$ cat config.mk
export PLATFORM = asap7
export DESIGN_NAME = reg_wb_stage
export DESIGN_NICKNAME = d
export VERILOG_FILES = /design/src/rtl/reg_wb_stage.sv
export SDC_FILE = /design/constraint.sdc
export NUM_CORES = 1
export LEC_CHECK = 0
export BUFFER_PORTS_ARGS = -buffer_cell BUFx2_ASAP7_75t_R
export CORE_UTILIZATION = 25
export CORNER = TC
export CTS_BUF_LIST = BUFx8_ASAP7_75t_R
export CTS_CLUSTER_SIZE = 14
export DETAILED_ROUTE_END_ITERATION = 8
export SLEW_MARGIN = 15
export SYNTH_ARGS = -nofsm -noshare
export SYNTH_HDL_FRONTEND = slang
export SYNTH_SLANG_ARGS = --single-unit
$ cat constraint.sdc
# times in ps, capacitances in fF
create_clock -name clk -period 330 [get_ports clk]
set_clock_uncertainty 15 [all_clocks]
set_input_delay 66 -clock clk [delete_from_list [all_inputs] [get_ports clk]]
set_output_delay 66 -clock clk [all_outputs]
set_load 0.5 [all_outputs]
$ cat src/rtl/reg_wb_stage.sv
// reg_wb_stage -- write-back stage of the pipeline.
// Holds one retiring instruction and drives the register-file write port.
// A non-load retires one cycle after it is accepted. A load retires once its
// data is back; the stage stalls (mem_ready = 0) until ld_valid arrives.
//
// Ports
//   clk, rst          clock, synchronous active-high reset
//   mem_valid/ready   handshake with the memory-access stage
//   mem_ir            instruction slice {Rc[14:10], Ra[9:5], Rb[4:0]}
//   mem_wr_en         instruction writes Rc
//   mem_is_load       instruction is LD/LDR
//   mem_result        ALU result / PC+4 for non-loads
//   ld_valid, ld_data load data returned from data memory
//   we, wa, wd        register-file write port (wa[5] is always 0)
//   ir_wb             held instruction (7FFF when the stage is empty)
//   opcode_ld_ldr_wb  held instruction is a load
//   wb_bypass         bypass value, equal to wd
//   wb_stall          waiting on load data
//   ld_err            sticky flag: ld_valid seen with no load to receive it
//   retire_cnt        WRITE-cycle counter
//   ld_wait_cnt       WAIT_LD-cycle counter
//
// Configuration macro: WB_PERF_CNT_EN enables the two performance counters;
// when it is undefined both counters read 0 and the ports stay in place.
module reg_wb_stage (
  input  logic        clk,
  input  logic        rst,
  input  logic        mem_valid,
  output logic        mem_ready,
  input  logic [14:0] mem_ir,
  input  logic        mem_wr_en,
  input  logic        mem_is_load,
  input  logic [31:0] mem_result,
  input  logic        ld_valid,
  input  logic [31:0] ld_data,
  output logic        we,
  output logic [5:0]  wa,
  output logic [31:0] wd,
  output logic [14:0] ir_wb,
  output logic        opcode_ld_ldr_wb,
  output logic [31:0] wb_bypass,
  output logic        wb_stall,
  output logic        ld_err,
  output logic [31:0] retire_cnt,
  output logic [31:0] ld_wait_cnt
);

  localparam int unsigned DATA_W = 32;
  localparam int unsigned IR_W   = 15;
  localparam int unsigned REG_W  = 5;

  typedef enum logic [1:0] {
    S_EMPTY   = 2'd0,
    S_WRITE   = 2'd1,
    S_WAIT_LD = 2'd2
  } state_t;

  state_t              r_state;
  logic [DATA_W-1:0]   r_data;
  logic [IR_W-1:0]     r_ir;
  logic                r_wr_en;
  logic                r_is_load;
  logic                r_ld_err;

  logic                w_accept;
  logic                w_ld_stray;
  logic [REG_W-1:0]    w_rc;
  logic                w_in_write;

  assign w_accept   = mem_valid && mem_ready;
  // Load data is only expected while a load waits or is being accepted.
  assign w_ld_stray = ld_valid && (r_state != S_WAIT_LD) && !(w_accept && mem_is_load);
  assign w_rc       = r_ir[14:10];
  assign w_in_write = (r_state == S_WRITE);

  // State machine and instruction/data holding registers.
  always_ff @(posedge clk) begin
    if (rst) begin
      r_state   <= S_EMPTY;
      r_data    <= '0;
      r_ir      <= '0;
      r_wr_en   <= 1'b0;
      r_is_load <= 1'b0;
      r_ld_err  <= 1'b0;
    end else begin
      if (w_accept) begin
        r_ir      <= mem_ir;
        r_wr_en   <= mem_wr_en;
        r_is_load <= mem_is_load;
        if (!mem_is_load) begin
          r_data  <= mem_result;
          r_state <= S_WRITE;
        end else if (ld_valid) begin
          r_data  <= ld_data;
          r_state <= S_WRITE;
        end else begin
          r_state <= S_WAIT_LD;
        end
      end else begin
        case (r_state)
          S_WAIT_LD: begin
            if (ld_valid) begin
              r_data  <= ld_data;
              r_state <= S_WRITE;
            end
          end
          S_WRITE: r_state <= S_EMPTY;
          default: r_state <= S_EMPTY;
        endcase
      end
      if (w_ld_stray) begin
        r_ld_err <= 1'b1;
      end
    end
  end

  // Outputs decode the registered state only (no input-to-output paths).
  assign mem_ready        = (r_state != S_WAIT_LD);
  assign we               = w_in_write && r_wr_en && (w_rc != 5'd31);
  assign wa               = {1'b0, w_rc};
  assign wd               = w_in_write ? r_data : '0;
  assign wb_bypass        = wd;
  // Rc = 31 in the empty state so hazard logic never matches a live register.
  assign ir_wb            = (r_state == S_EMPTY) ? 15'h7FFF : r_ir;
  assign opcode_ld_ldr_wb = (r_state != S_EMPTY) && r_is_load;
  assign wb_stall         = (r_state == S_WAIT_LD);
  assign ld_err           = r_ld_err;

`ifdef WB_PERF_CNT_EN
  logic [31:0] r_retire_cnt;
  logic [31:0] r_ld_wait_cnt;

  // Free-running performance counters; wrap naturally at 2^32.
  always_ff @(posedge clk) begin
    if (rst) begin
      r_retire_cnt  <= '0;
      r_ld_wait_cnt <= '0;
    end else begin
      if (r_state == S_WRITE) begin
        r_retire_cnt <= r_retire_cnt + 32'd1;
      end
      if (r_state == S_WAIT_LD) begin
        r_ld_wait_cnt <= r_ld_wait_cnt + 32'd1;
      end
    end
  end

  assign retire_cnt  = r_retire_cnt;
  assign ld_wait_cnt = r_ld_wait_cnt;
`else
  assign retire_cnt  = '0;
  assign ld_wait_cnt = '0;
`endif

endmodule

== Word-level counts from Yosys, hierarchy flattened ==
Index checks and enable logic that the tools add are counted.

* Bits in registers: 52
* Logic and storage cells: 33
* Input port bits: 85

* Reduce and logical (&&, ||, !) cells: 11
* Eq/ne operators: 5
* Muxes and demuxes: 11

{| class="wikitable"
|+ Operators with widths
! kind !! number
|-
| two-way mux 32 bit || 5
|-
| two-way mux 15 bit || 1
|-
| two-way mux 2 bit || 5
|-
| logical AND 1 bit || 7
|-
| inequality test 5 bit (second input constant) || 1
|-
| nonzero test 2 bit || 2
|-
| inequality test 3 x 2 -> 1 bit (second input constant) || 1
|-
| == test 2 x 1 -> 1 bit (second input constant) || 1
|-
| == test 2 bit (second input constant) || 1
|-
| logical NOT 2 bit || 1
|-
| inequality test 2 bit (second input constant) || 1
|-
| logical NOT 1 bit || 1
|}

== Logic depth before layout (Yosys ltp) ==
Gate-level depths: netlist of the first run.

* Depth in word-level cells: 5
* Mapped depth: 6
* Mapped depth without buffers: 4

== Worst setup path after synthesis of the first run ==
Ideal clock, no wire load.

* Kind: register to output
* Start: register r_state[0]
* End: output port wd[10]
* Setup slack: 61.1 ps
* Cell stages (with the launch flop): 7
* Path buffers: 3
* Data required time: 249.0 ps
* Arrival: 187.9 ps
* Cells stage by stage: DFFHQNx1 > BUFx6f > INVx4 > NAND2x1 > BUFx2 > NOR2x1 > BUFx2

* Word-level cells in the longest chain between the ends: 2

{| class="wikitable"
|+ Ends and longest elaborated chain
! element !! RTL line !! text
|-
| from (decl) || 58 || <nowiki>state_t r_state;</nowiki>
|-
| from (signal assigned) || 79 || <nowiki>r_state <= S_EMPTY;</nowiki>
|-
| from (signal assigned) || 92 || <nowiki>r_state <= S_WRITE;</nowiki>
|-
| from (signal assigned) || 95 || <nowiki>r_state <= S_WRITE;</nowiki>
|-
| == test 2 x 1 -> 1 bit || 74 || <nowiki>assign w_in_write = (r_state == S_WRITE);</nowiki>
|-
| two-way mux 32 bit || 121 || <nowiki>assign wd = w_in_write ? r_data : '0;</nowiki>
|-
| to (decl) || 38 || <nowiki>output logic [31:0] wd,</nowiki>
|}

No other way between the ends.

== Final worst setup path of the first run ==
* Start: register r_state[0]
* End: output port wd[3]

Same word-level chain as after synthesis.

==> results of run 1 <==
-- cell type report --
class | count | area [µm²] | share of cell area (%)
Timing Repair Buffer | 192 | 14.6 | 22.2
Tie cell | 65 | 2.84 | 4.34
Tap cell | 108 | 3.15 | 4.81
Multi-Input combinational cell | 224 | 25.2 | 38.5
Clock inverter | 3 | 0.277 | 0.423
Inverter | 77 | 3.43 | 5.23
Sequential cell | 52 | 15.2 | 23.2
Clock buffer | 5 | 0.875 | 1.34
-- where the power goes --
group | internal [W] | switching [W] | leakage (nW)
logic | 0.0000604 | 0.0000634 | 36.2
clock network | 0.0000570 | 0.0000723 | 1.53
registers | 0.000205 | 0.0000165 | 11.8
-- synthesized netlist by cell type (all sizes together) (2+ instances only) --
| cell type | n | area, µm² |
|---|---|---|
| AO32 | 32 | 3.73 |
| INV | 77 | 3.43 |
| OA211 | 17 | 1.98 |
| DFFHQN | 52 | 15.2 |
| NOR2 | 34 | 3.03 |
| OR3 | 32 | 2.80 |
| AO21 | 32 | 2.80 |
| BUF | 141 | 10.7 |
| NAND2 | 33 | 2.89 |
| OA21 | 2 | 0.204 |
| AOI21 | 2 | 0.233 |
| AOI221 | 32 | 6.53 |
-- flip-flops by register name (all words and copies together), names as in the netlist --
| register | count |
|---|---|
| r_ir | 15 |
| r_wr_en | 1 |
| r_is_load | 1 |
| r_state | 2 |
| r_data | 32 |
| ld_err | 1 |
-- cells by family after synthesis --
group / count (synthesis) / synth area share, %
AOI/OAI and AO/OA: 120 / 29.2
buffers and inverters: 218 / 26.0
DFF: 52 / 27.8
other: 1 / 0.0801
and+or+nand+nor: 104 / 17.0
-- routing by layer --
layer  GRT usage [%]  wire [µm]  up-vias
M7                 0          0        -
M6                 0          0        0
M5              3.00        116        0
M4              4.27        204      123
M3              11.0        632      316
M2              13.5        578     2253
M1                 -          -     1750
-- metrics by stage --
step	instance area [µm²]	instances	hold slack, ps	utilization (%)	setup slack (ps)
floorplan	57.4	559	43.4	-	61.1
global placement	64.3	718	46.7	29.9	51.4
detailed placement	64.3	718	47.3	29.9	50.2
CTS	65.5	726	27.9	30.5	4.77
global route	65.5	726	25.7	30.5	-0.470
finish	65.5	726	29.3	30.5	10.8
-- worst max path at each step --
| stage | startpoint | endpoint | slack (ps) |
|---|---|---|---|
| detailed placement | r_state[1] | r_data[31] | 50 |
| global route | r_state[0] | wd[24] | -0.5 |
| CTS | r_state[1] | wb_bypass[6] | 5 |
| finish | r_state[0] | wd[3] | 11 |
| global placement | rst | r_ir[6] | 51 |
| floorplan | r_state[0] | wd[10] | 61 |
-- worst max-delay path, stage by stage, from the launching register on --
cell      delay (ps)
DFFHQNx1          66
INVx4             14
NAND2x1           21
BUFx5             40
NOR2x1            20
BUFx2             23
-- what timing repair did --
action	CTS	global route
setup endpoints to repair	8	55
pin swaps	0	1
gates resized for setup	1	2
==> results_dict.tcl, run 1 <==
set metrics [dict create \
    cts.path.max_buffers 2 \
    route.vias.total 4442 \
    min_path_type "input pin to flip-flop" \
    status "completed" \
    power.density_nw_per_um2 7240 \
    first_pass_iters 4 \
    die_w_um 16.8 \
    ys_types 27 \
    maxSlewHeadroom_pct 61.9 \
    holdPathEnd "r_ir[5]" \
    cts_made_buffers 5 \
    maxCapViolCount 0 \
    fillers 1098 \
    finalMaxSlewViolations 0 \
    core_um2 215 \
    totalWireLength_um 1530 \
    grt-ovfl-total 0 \
    ir_worst_vdd_uv 2100 \
    ys.warnings.count 1 \
    ys_seq_area_share_pct 27.8 \
    gp_congestion 0.549 \
    avgSynthCellArea_um2 0.110 \
    cts_setup_buffers 0 \
    drc_errors 0 \
    synth_seq_cells 52 \
    power_leakage_nw 49.5 \
    p_total_w 0.000474 \
    cts_tree "built" \
    area_delta_synth_final_pct 20.0 \
    grt_max_degree 35 \
    synth-main-ff-cell "DFFHQNx1" \
    synth_area_um2 54.6 \
    crit_required_ps 249 \
    path_class "flip-flop to output port" \
    cts.sinks 52 \
    cts-root-buf "BUFx8" \
    initial_utilization_pct 25.4 \
    route.antenna.remaining_nets 0 \
    crit_arrival_ps 238 \
    h-tree-depth 2 \
    ios 239 \
    startpoint_type "flip-flop" \
    tightest_slew_ps 122 \
    dp_hpwl_um 1190 \
    die_h_um 16.8 \
    setup_viol 0 \
    numPortBuffers 173 \
    worst-path-max-fanout 13 \
    drive_gt1_share_pct 36.2 \
    min_period_over_period_pct 96.7 \
    first_iter_violations 82 \
    path_clk_slew_ps 21 \
    layout_commonest_cell "BUFx2" \
    grtUsageTotal_pct 6.39 \
    r2r_start "r_state[1]" \
    synthCells 495 \
    setup.reg_to_reg.worst_slack_ps 51 \
    cp-end-kind "output port" \
    async_flop_share_pct 0 \
    wl_per_cell_um 2.11 \
    reg2reg_depth 5 \
    layout_common_cells "BUFx2 (173), INVx1 (75), TIELOx1 (65)" \
    avgViaCountPerCell 6.12 \
    hp-start "mem_ir[5]" \
    hold_viol_final 0 \
    grt_pass1_vias 4438 \
    antenna_cells 0 \
    fin_crit_ps 319 \
    grt_pass1_wl_um 2250 \
    hold-path-cell-count 2 \
    clkLatencyLatePin_ps 51 \
    holdBufCountCts 0 \
    r2r-end "r_data[7]" \
    nets 702 \
    rows 54 \
    dieArea_um2 281 \
    tns_ps 0 \
    rsz0062_at_grt "true" \
    max_freq_ghz 3.13 \
]
Note: power is estimated with default switching activity, not from simulation.
==> inputs of run 2 (changes only) <==
--- a/config.mk
+++ b/config.mk
@@ -6,11 +6,12 @@
 export NUM_CORES = 1
 export LEC_CHECK = 0
 export BUFFER_PORTS_ARGS = -buffer_cell BUFx2_ASAP7_75t_R
-export CORE_UTILIZATION = 25
+export CORE_UTILIZATION = 45
 export CORNER = TC
 export CTS_BUF_LIST = BUFx8_ASAP7_75t_R
 export CTS_CLUSTER_SIZE = 14
 export DETAILED_ROUTE_END_ITERATION = 8
+export PLACE_DENSITY_LB_ADDON = 0.15
 export SLEW_MARGIN = 15
 export SYNTH_ARGS = -nofsm -noshare
 export SYNTH_HDL_FRONTEND = slang
==> run 2 against run 1 <==
Net effect:
- clock power barely moved
- total power is 0.25% lower
- cell count decreased by 4.1%
- highest routed layer unchanged
==> results_dict.tcl, run 2 (same netlist as run 1, synthesis figures left out) <==
set metrics [dict create \
    status "completed" \
    min_period_over_period_pct 97.9 \
    wl_per_cell_um 1.96 \
    r2r_start "r_state[1]" \
    maxSlewHeadroom_pct 57.8 \
    area_delta_synth_final_pct 17.8 \
    core_um2 118 \
    layout_common_cells "BUFx2 (173), INVx1 (75), TIELOx1 (65)" \
    max_freq_ghz 3.10 \
    initial_utilization_pct 46.1 \
    route.vias.total 4537 \
    grt-ovfl-total 0 \
    reg2reg_depth 5 \
    pwr-share-seq_pct 46.8 \
    layout_commonest_cell "BUFx2" \
    cp-end-kind "output port" \
    maxCapViolCount 0 \
    worst-path-max-fanout 15 \
    dp_hpwl_um 1020 \
    startpoint_type "flip-flop" \
    path_buf_inv 3 \
    cp_cell_sequence "BUFx3 -> NAND2x1 -> BUFx3 -> NAND2x1 -> BUFx2" \
    grtUsageTotal_pct 9.37 \
    largest_register "r_data" \
    critPathTopFamily "buffers and inverters" \
    intPower_w 0.000322 \
    first_pass_iters 3 \
    path_clk_slew_ps 22 \
    setup.reg_to_reg.worst_slack_ps 64 \
    antenna_cells 0 \
    grt_pass1_vias 4490 \
    nets 700 \
    hp-start "mem_ir[9]" \
    hold_viol_final 0 \
    fin_crit_ps 323 \
    numPortBuffers 173 \
    power.density_nw_per_um2 7360 \
    clkLatencyLatePin_ps 52 \
    h-tree-depth 2 \
    post-place-ws_ps 37.7 \
    finalNonFillerCells 696 \
    cts.sinks 52 \
    largest_reg_flops 32 \
    hold-path-cell-count 2 \
    swShare_pct 31.9 \
    totalWireLength_um 1370 \
    cts-root-buf "BUFx8" \
    grt_max_degree 35 \
    die_h_um 13.0 \
    drive_gt1_share_pct 36.0 \
    crit_arrival_ps 242 \
    route.antenna.remaining_nets 0 \
    ios 239 \
    crit_required_ps 249 \
    cts_setup_buffers 0 \
    cts.path.max_buffers 2 \
    rows 40 \
    gp_congestion 0.547 \
    net-switching-power_w 0.000151 \
    grt_pass1_wl_um 2080 \
    avgViaCountPerCell 6.52 \
    min_path_type "input pin to flip-flop" \
    finalMaxSlewViolations 0 \
    dp.cells 688 \
    cp_slowest_cell "DFFHQNx1" \
    path_class "flip-flop to output port" \
    reg.largest.list "r_data: 32 flops, r_ir: 15 flops, r_state: 2 flops" \
    cts_tree "built" \
    pwr-share-clk_pct 27.5 \
    drc_errors 0 \
    rsz0062_at_grt "false" \
    ir_worst_vdd_uv 3370 \
    dieArea_um2 169 \
    holdPathEnd "r_ir[9]" \
    power_leakage_nw 48.9 \
    p_comb_share_pct 25.8 \
    tns_ps 0 \
    die_w_um 13.0 \
    r2r-end "r_data[30]" \
    first_iter_violations 85 \
    cts_made_buffers 5 \
    tightest_slew_ps 135 \
    setup_viol 0 \
    fin_hold_ws_ps 29.5 \
    layout_setup_ws_ps 6.95 \
    cp_slowest_stage_delay_ps 65 \
]
==> run 2: worst max-delay path by stage <==
| stage | startpoint | to | slack, ps | cells after the start |
|---|---|---|---|---|
| floorplan | r_state[0] | wd[10] | 61 | 6 |
| global route | r_state[0] | wb_bypass[22] | 0.6 | 5 |
| CTS | r_state[0] | wb_bypass[22] | 6 | 5 |
| global placement | rst | r_ir[7] | 39 | 3 |
| finish | r_state[0] | ir_wb[2] | 7 | 5 |
| detailed placement | rst | r_ir[6] | 38 | 3 |
==> run 2: power groups by stage <==
stage | combinational, W | clock, W | sequential [W]
after floorplan | 0.000102 | 0 | 0.000226
after global placement | 0.000120 | 0 | 0.000228
after detailed placement | 0.000121 | 0 | 0.000228
after CTS | 0.000122 | 0.000130 | 0.000221
after global routing | 0.000129 | 0.000136 | 0.000222
final | 0.000122 | 0.000130 | 0.000221
==> run 2: worst reg2reg max path, delay by kind of cell (launching register included) <==
| kind | cells | stage delay, ps |
|---|---|---|
| DFF | 1 | 58 |
| AOI/OAI and AO/OA | 3 | 137 |
| buffers and inverters | 2 | 43 |
==> run 2: timing repair <==
item	CTS	global route
hold buffers	0	0
setup endpoints to repair	8	12
resized for setup	1	1
hold endpoints to repair	0	0
==> run 2: final cells by class <==
class / count / area [µm²]
Fill cell: 695 / 54.1
Multi-Input combinational cell: 224 / 25.2
Sequential cell: 52 / 15.2
Timing Repair Buffer: 190 / 14.1
Inverter: 77 / 3.43
Tie cell: 65 / 2.84
Tap cell: 80 / 2.33
Clock buffer: 5 / 0.875
Clock inverter: 3 / 0.335
==> run 2: metal layers <==
layer	GRT usage, %	up-vias	wire length [µm]
M3	17.2	390	581
M7	0	-	0
M5	4.30	0	115
M2	19.7	2264	478
M1	-	1746	-
M4	5.07	137	191
M6	0	0	0
==> run 2: per-stage QoR <==
stage          util [%]  total power [W]  cell area [µm²]
2_1_floorplan         -         0.000328             57.4
3_3_place_gp       53.3         0.000348             63.1
3_5_place_dp       53.3         0.000350             63.1
4_1_cts            54.3         0.000474             64.3
5_1_grt            54.3         0.000488             64.3
6_report           54.3         0.000473             64.3
==> inputs of run 3 (changes only) <==
--- a/config.mk
+++ b/config.mk
@@ -12,6 +12,8 @@
 export CTS_CLUSTER_SIZE = 14
 export DETAILED_ROUTE_END_ITERATION = 8
 export PLACE_DENSITY_LB_ADDON = 0.15
+export RECOVER_POWER = 50
+export SKIP_CTS_REPAIR_TIMING = 1
 export SLEW_MARGIN = 15
 export SYNTH_ARGS = -nofsm -noshare
 export SYNTH_HDL_FRONTEND = slang
==> run 3 against run 2 <==
Net effect:
- total power about the same
- worst setup slack improved by 0.31 ps
- critical path type unchanged
- register-to-register slack got worse by 48 ps
- core utilization about the same
- count of clock-buffer cells in the layout unchanged
- critical path depth unchanged
==> results_dict.tcl, run 3 (same netlist as run 1, synthesis figures left out) <==
set metrics [dict create \
    path_buf_inv 3 \
    grt_pass1_vias 4490 \
    cts.path.max_buffers 2 \
    ir_worst_vdd_uv 3370 \
    route.vias.total 4534 \
    die_w_um 13.0 \
    largest_reg_flops 32 \
    utilization_pct 54.3 \
    p_total_w 0.000473 \
    power.density_nw_per_um2 7360 \
    grt_pass1_wl_um 2080 \
    grtUsageTotal_pct 9.37 \
    antenna_cells 0 \
    finalMaxSlewViolations 0 \
    setup_viol 0 \
    reg.largest.list "r_data: 32 flops, r_ir: 15 flops, r_state: 2 flops" \
    drc_errors 0 \
    power_leakage_nw 48.8 \
    tightest_slew_ps 212 \
    tns_ps 0 \
    cp-end-kind "output port" \
    path_class "flip-flop to output port" \
    route.antenna.remaining_nets 0 \
    multiInputGateArea_um2 25.2 \
    cts_tree "built" \
    grt_max_degree 35 \
    first_iter_violations 85 \
    cts-root-buf "BUFx8" \
    crit_arrival_ps 242 \
    cts_made_buffers 5 \
    fillers 693 \
    numPortBuffers 173 \
    dieArea_um2 169 \
    ios 239 \
    largest_register "r_data" \
    route.m4.wl_um 191 \
    layout_common_cells "BUFx2 (174), INVx1 (75), TIELOx1 (65)" \
    finalNonFillerCells 696 \
    wl_per_cell_um 1.96 \
    totalWireLength_um 1370 \
    hold_viol_final 0 \
    rows 40 \
    dp.cells 688 \
    die_h_um 13.0 \
    wl_m3_um 581 \
    cp_slowest_cell "DFFHQNx1" \
    first_pass_iters 3 \
    layout_setup_ws_ps 7.26 \
    maxSlewHeadroom_pct 33.8 \
    dp_hpwl_um 1020 \
    clkLatencyLatePin_ps 52 \
    startpoint_type "flip-flop" \
    avgViaCountPerCell 6.51 \
    drive_gt1_share_pct 35.9 \
    setup.reg_to_reg.worst_slack_ps 16 \
    gp_congestion 0.547 \
    path_clk_slew_ps 22 \
    rsz0062_at_grt "false" \
    cp_slowest_stage_delay_ps 65 \
    wl_m2_um 478 \
    maxCapViolCount 0 \
    area_delta_synth_final_pct 17.8 \
    grt-ovfl-total 0 \
    min_path_type "input pin to flip-flop" \
    fin_crit_ps 323 \
    crit_required_ps 249 \
    max_freq_ghz 3.10 \
    h-tree-depth 2 \
    min_period_over_period_pct 97.8 \
    cp_cell_sequence "BUFx3 -> NAND2x1 -> BUFx3 -> NAND2x1 -> BUFx2" \
    nets 700 \
    top_layer "M5" \
    initial_utilization_pct 46.1 \
    layout_commonest_cell "BUFx2" \
    status "completed" \
    post-place-ws_ps 37.7 \
    core_um2 118 \
    critPathTopFamily "buffers and inverters" \
    cts.sinks 52 \
    regArea_um2 15.2 \
    worst-path-max-fanout 15 \
]
## run 3: cell count changes in the layout (fill, tap and decap cells not counted)
| cell | change |
|---|---|
| AO22x1 | +1 |
| AO22x2 | -1 |
| BUFx2 | +1 |
| BUFx3 | -1 |
## run 3: layout make-up
class | instances | area share [%]
inverters | 77 | 5.33
tie cells | 65 | 4.42
repair buffers | 190 | 22.0
clock inverters | 3 | 0.522
clock buffers | 5 | 1.36
well taps | 80 | 3.63
flip-flops and latches | 52 | 23.6
multi-input cells | 224 | 39.2
## run 3: final timing paths
check	start	end	cells past startpoint
min	mem_ir[9]	r_ir[9]	2
max reg2reg	r_state[1]	r_data[30]	5
min reg2reg	r_is_load	r_is_load	1
max	r_state[0]	ir_wb[2]	5
## run 3: where the power goes
part           internal [W]  total [W]  switching [W]
combinational     0.0000591   0.000122      0.0000629
sequential         0.000205   0.000221      0.0000166
clock             0.0000584   0.000130      0.0000715
total              0.000322   0.000473       0.000151
## run 3: metal layers
layer  GRT usage [%]  vias to the layer above
M5              4.30                        0
M1                 -                     1746
M2              19.7                     2261
M6                 0                        0
M3              17.2                      390
M7                 0                        -
M4              5.07                      137
## run 3: through the flow
| stage | instance area [µm²] | hold slack [ps] |
|---|---|---|
| 2_1_floorplan | 57.4 | 43.4 |
| 3_3_place_gp | 63.1 | 44.8 |
| 3_5_place_dp | 63.1 | 45.0 |
| 4_1_cts | 64.3 | 29.5 |
| 5_1_grt | 64.3 | 27.9 |
| 6_report | 64.3 | 29.5 |
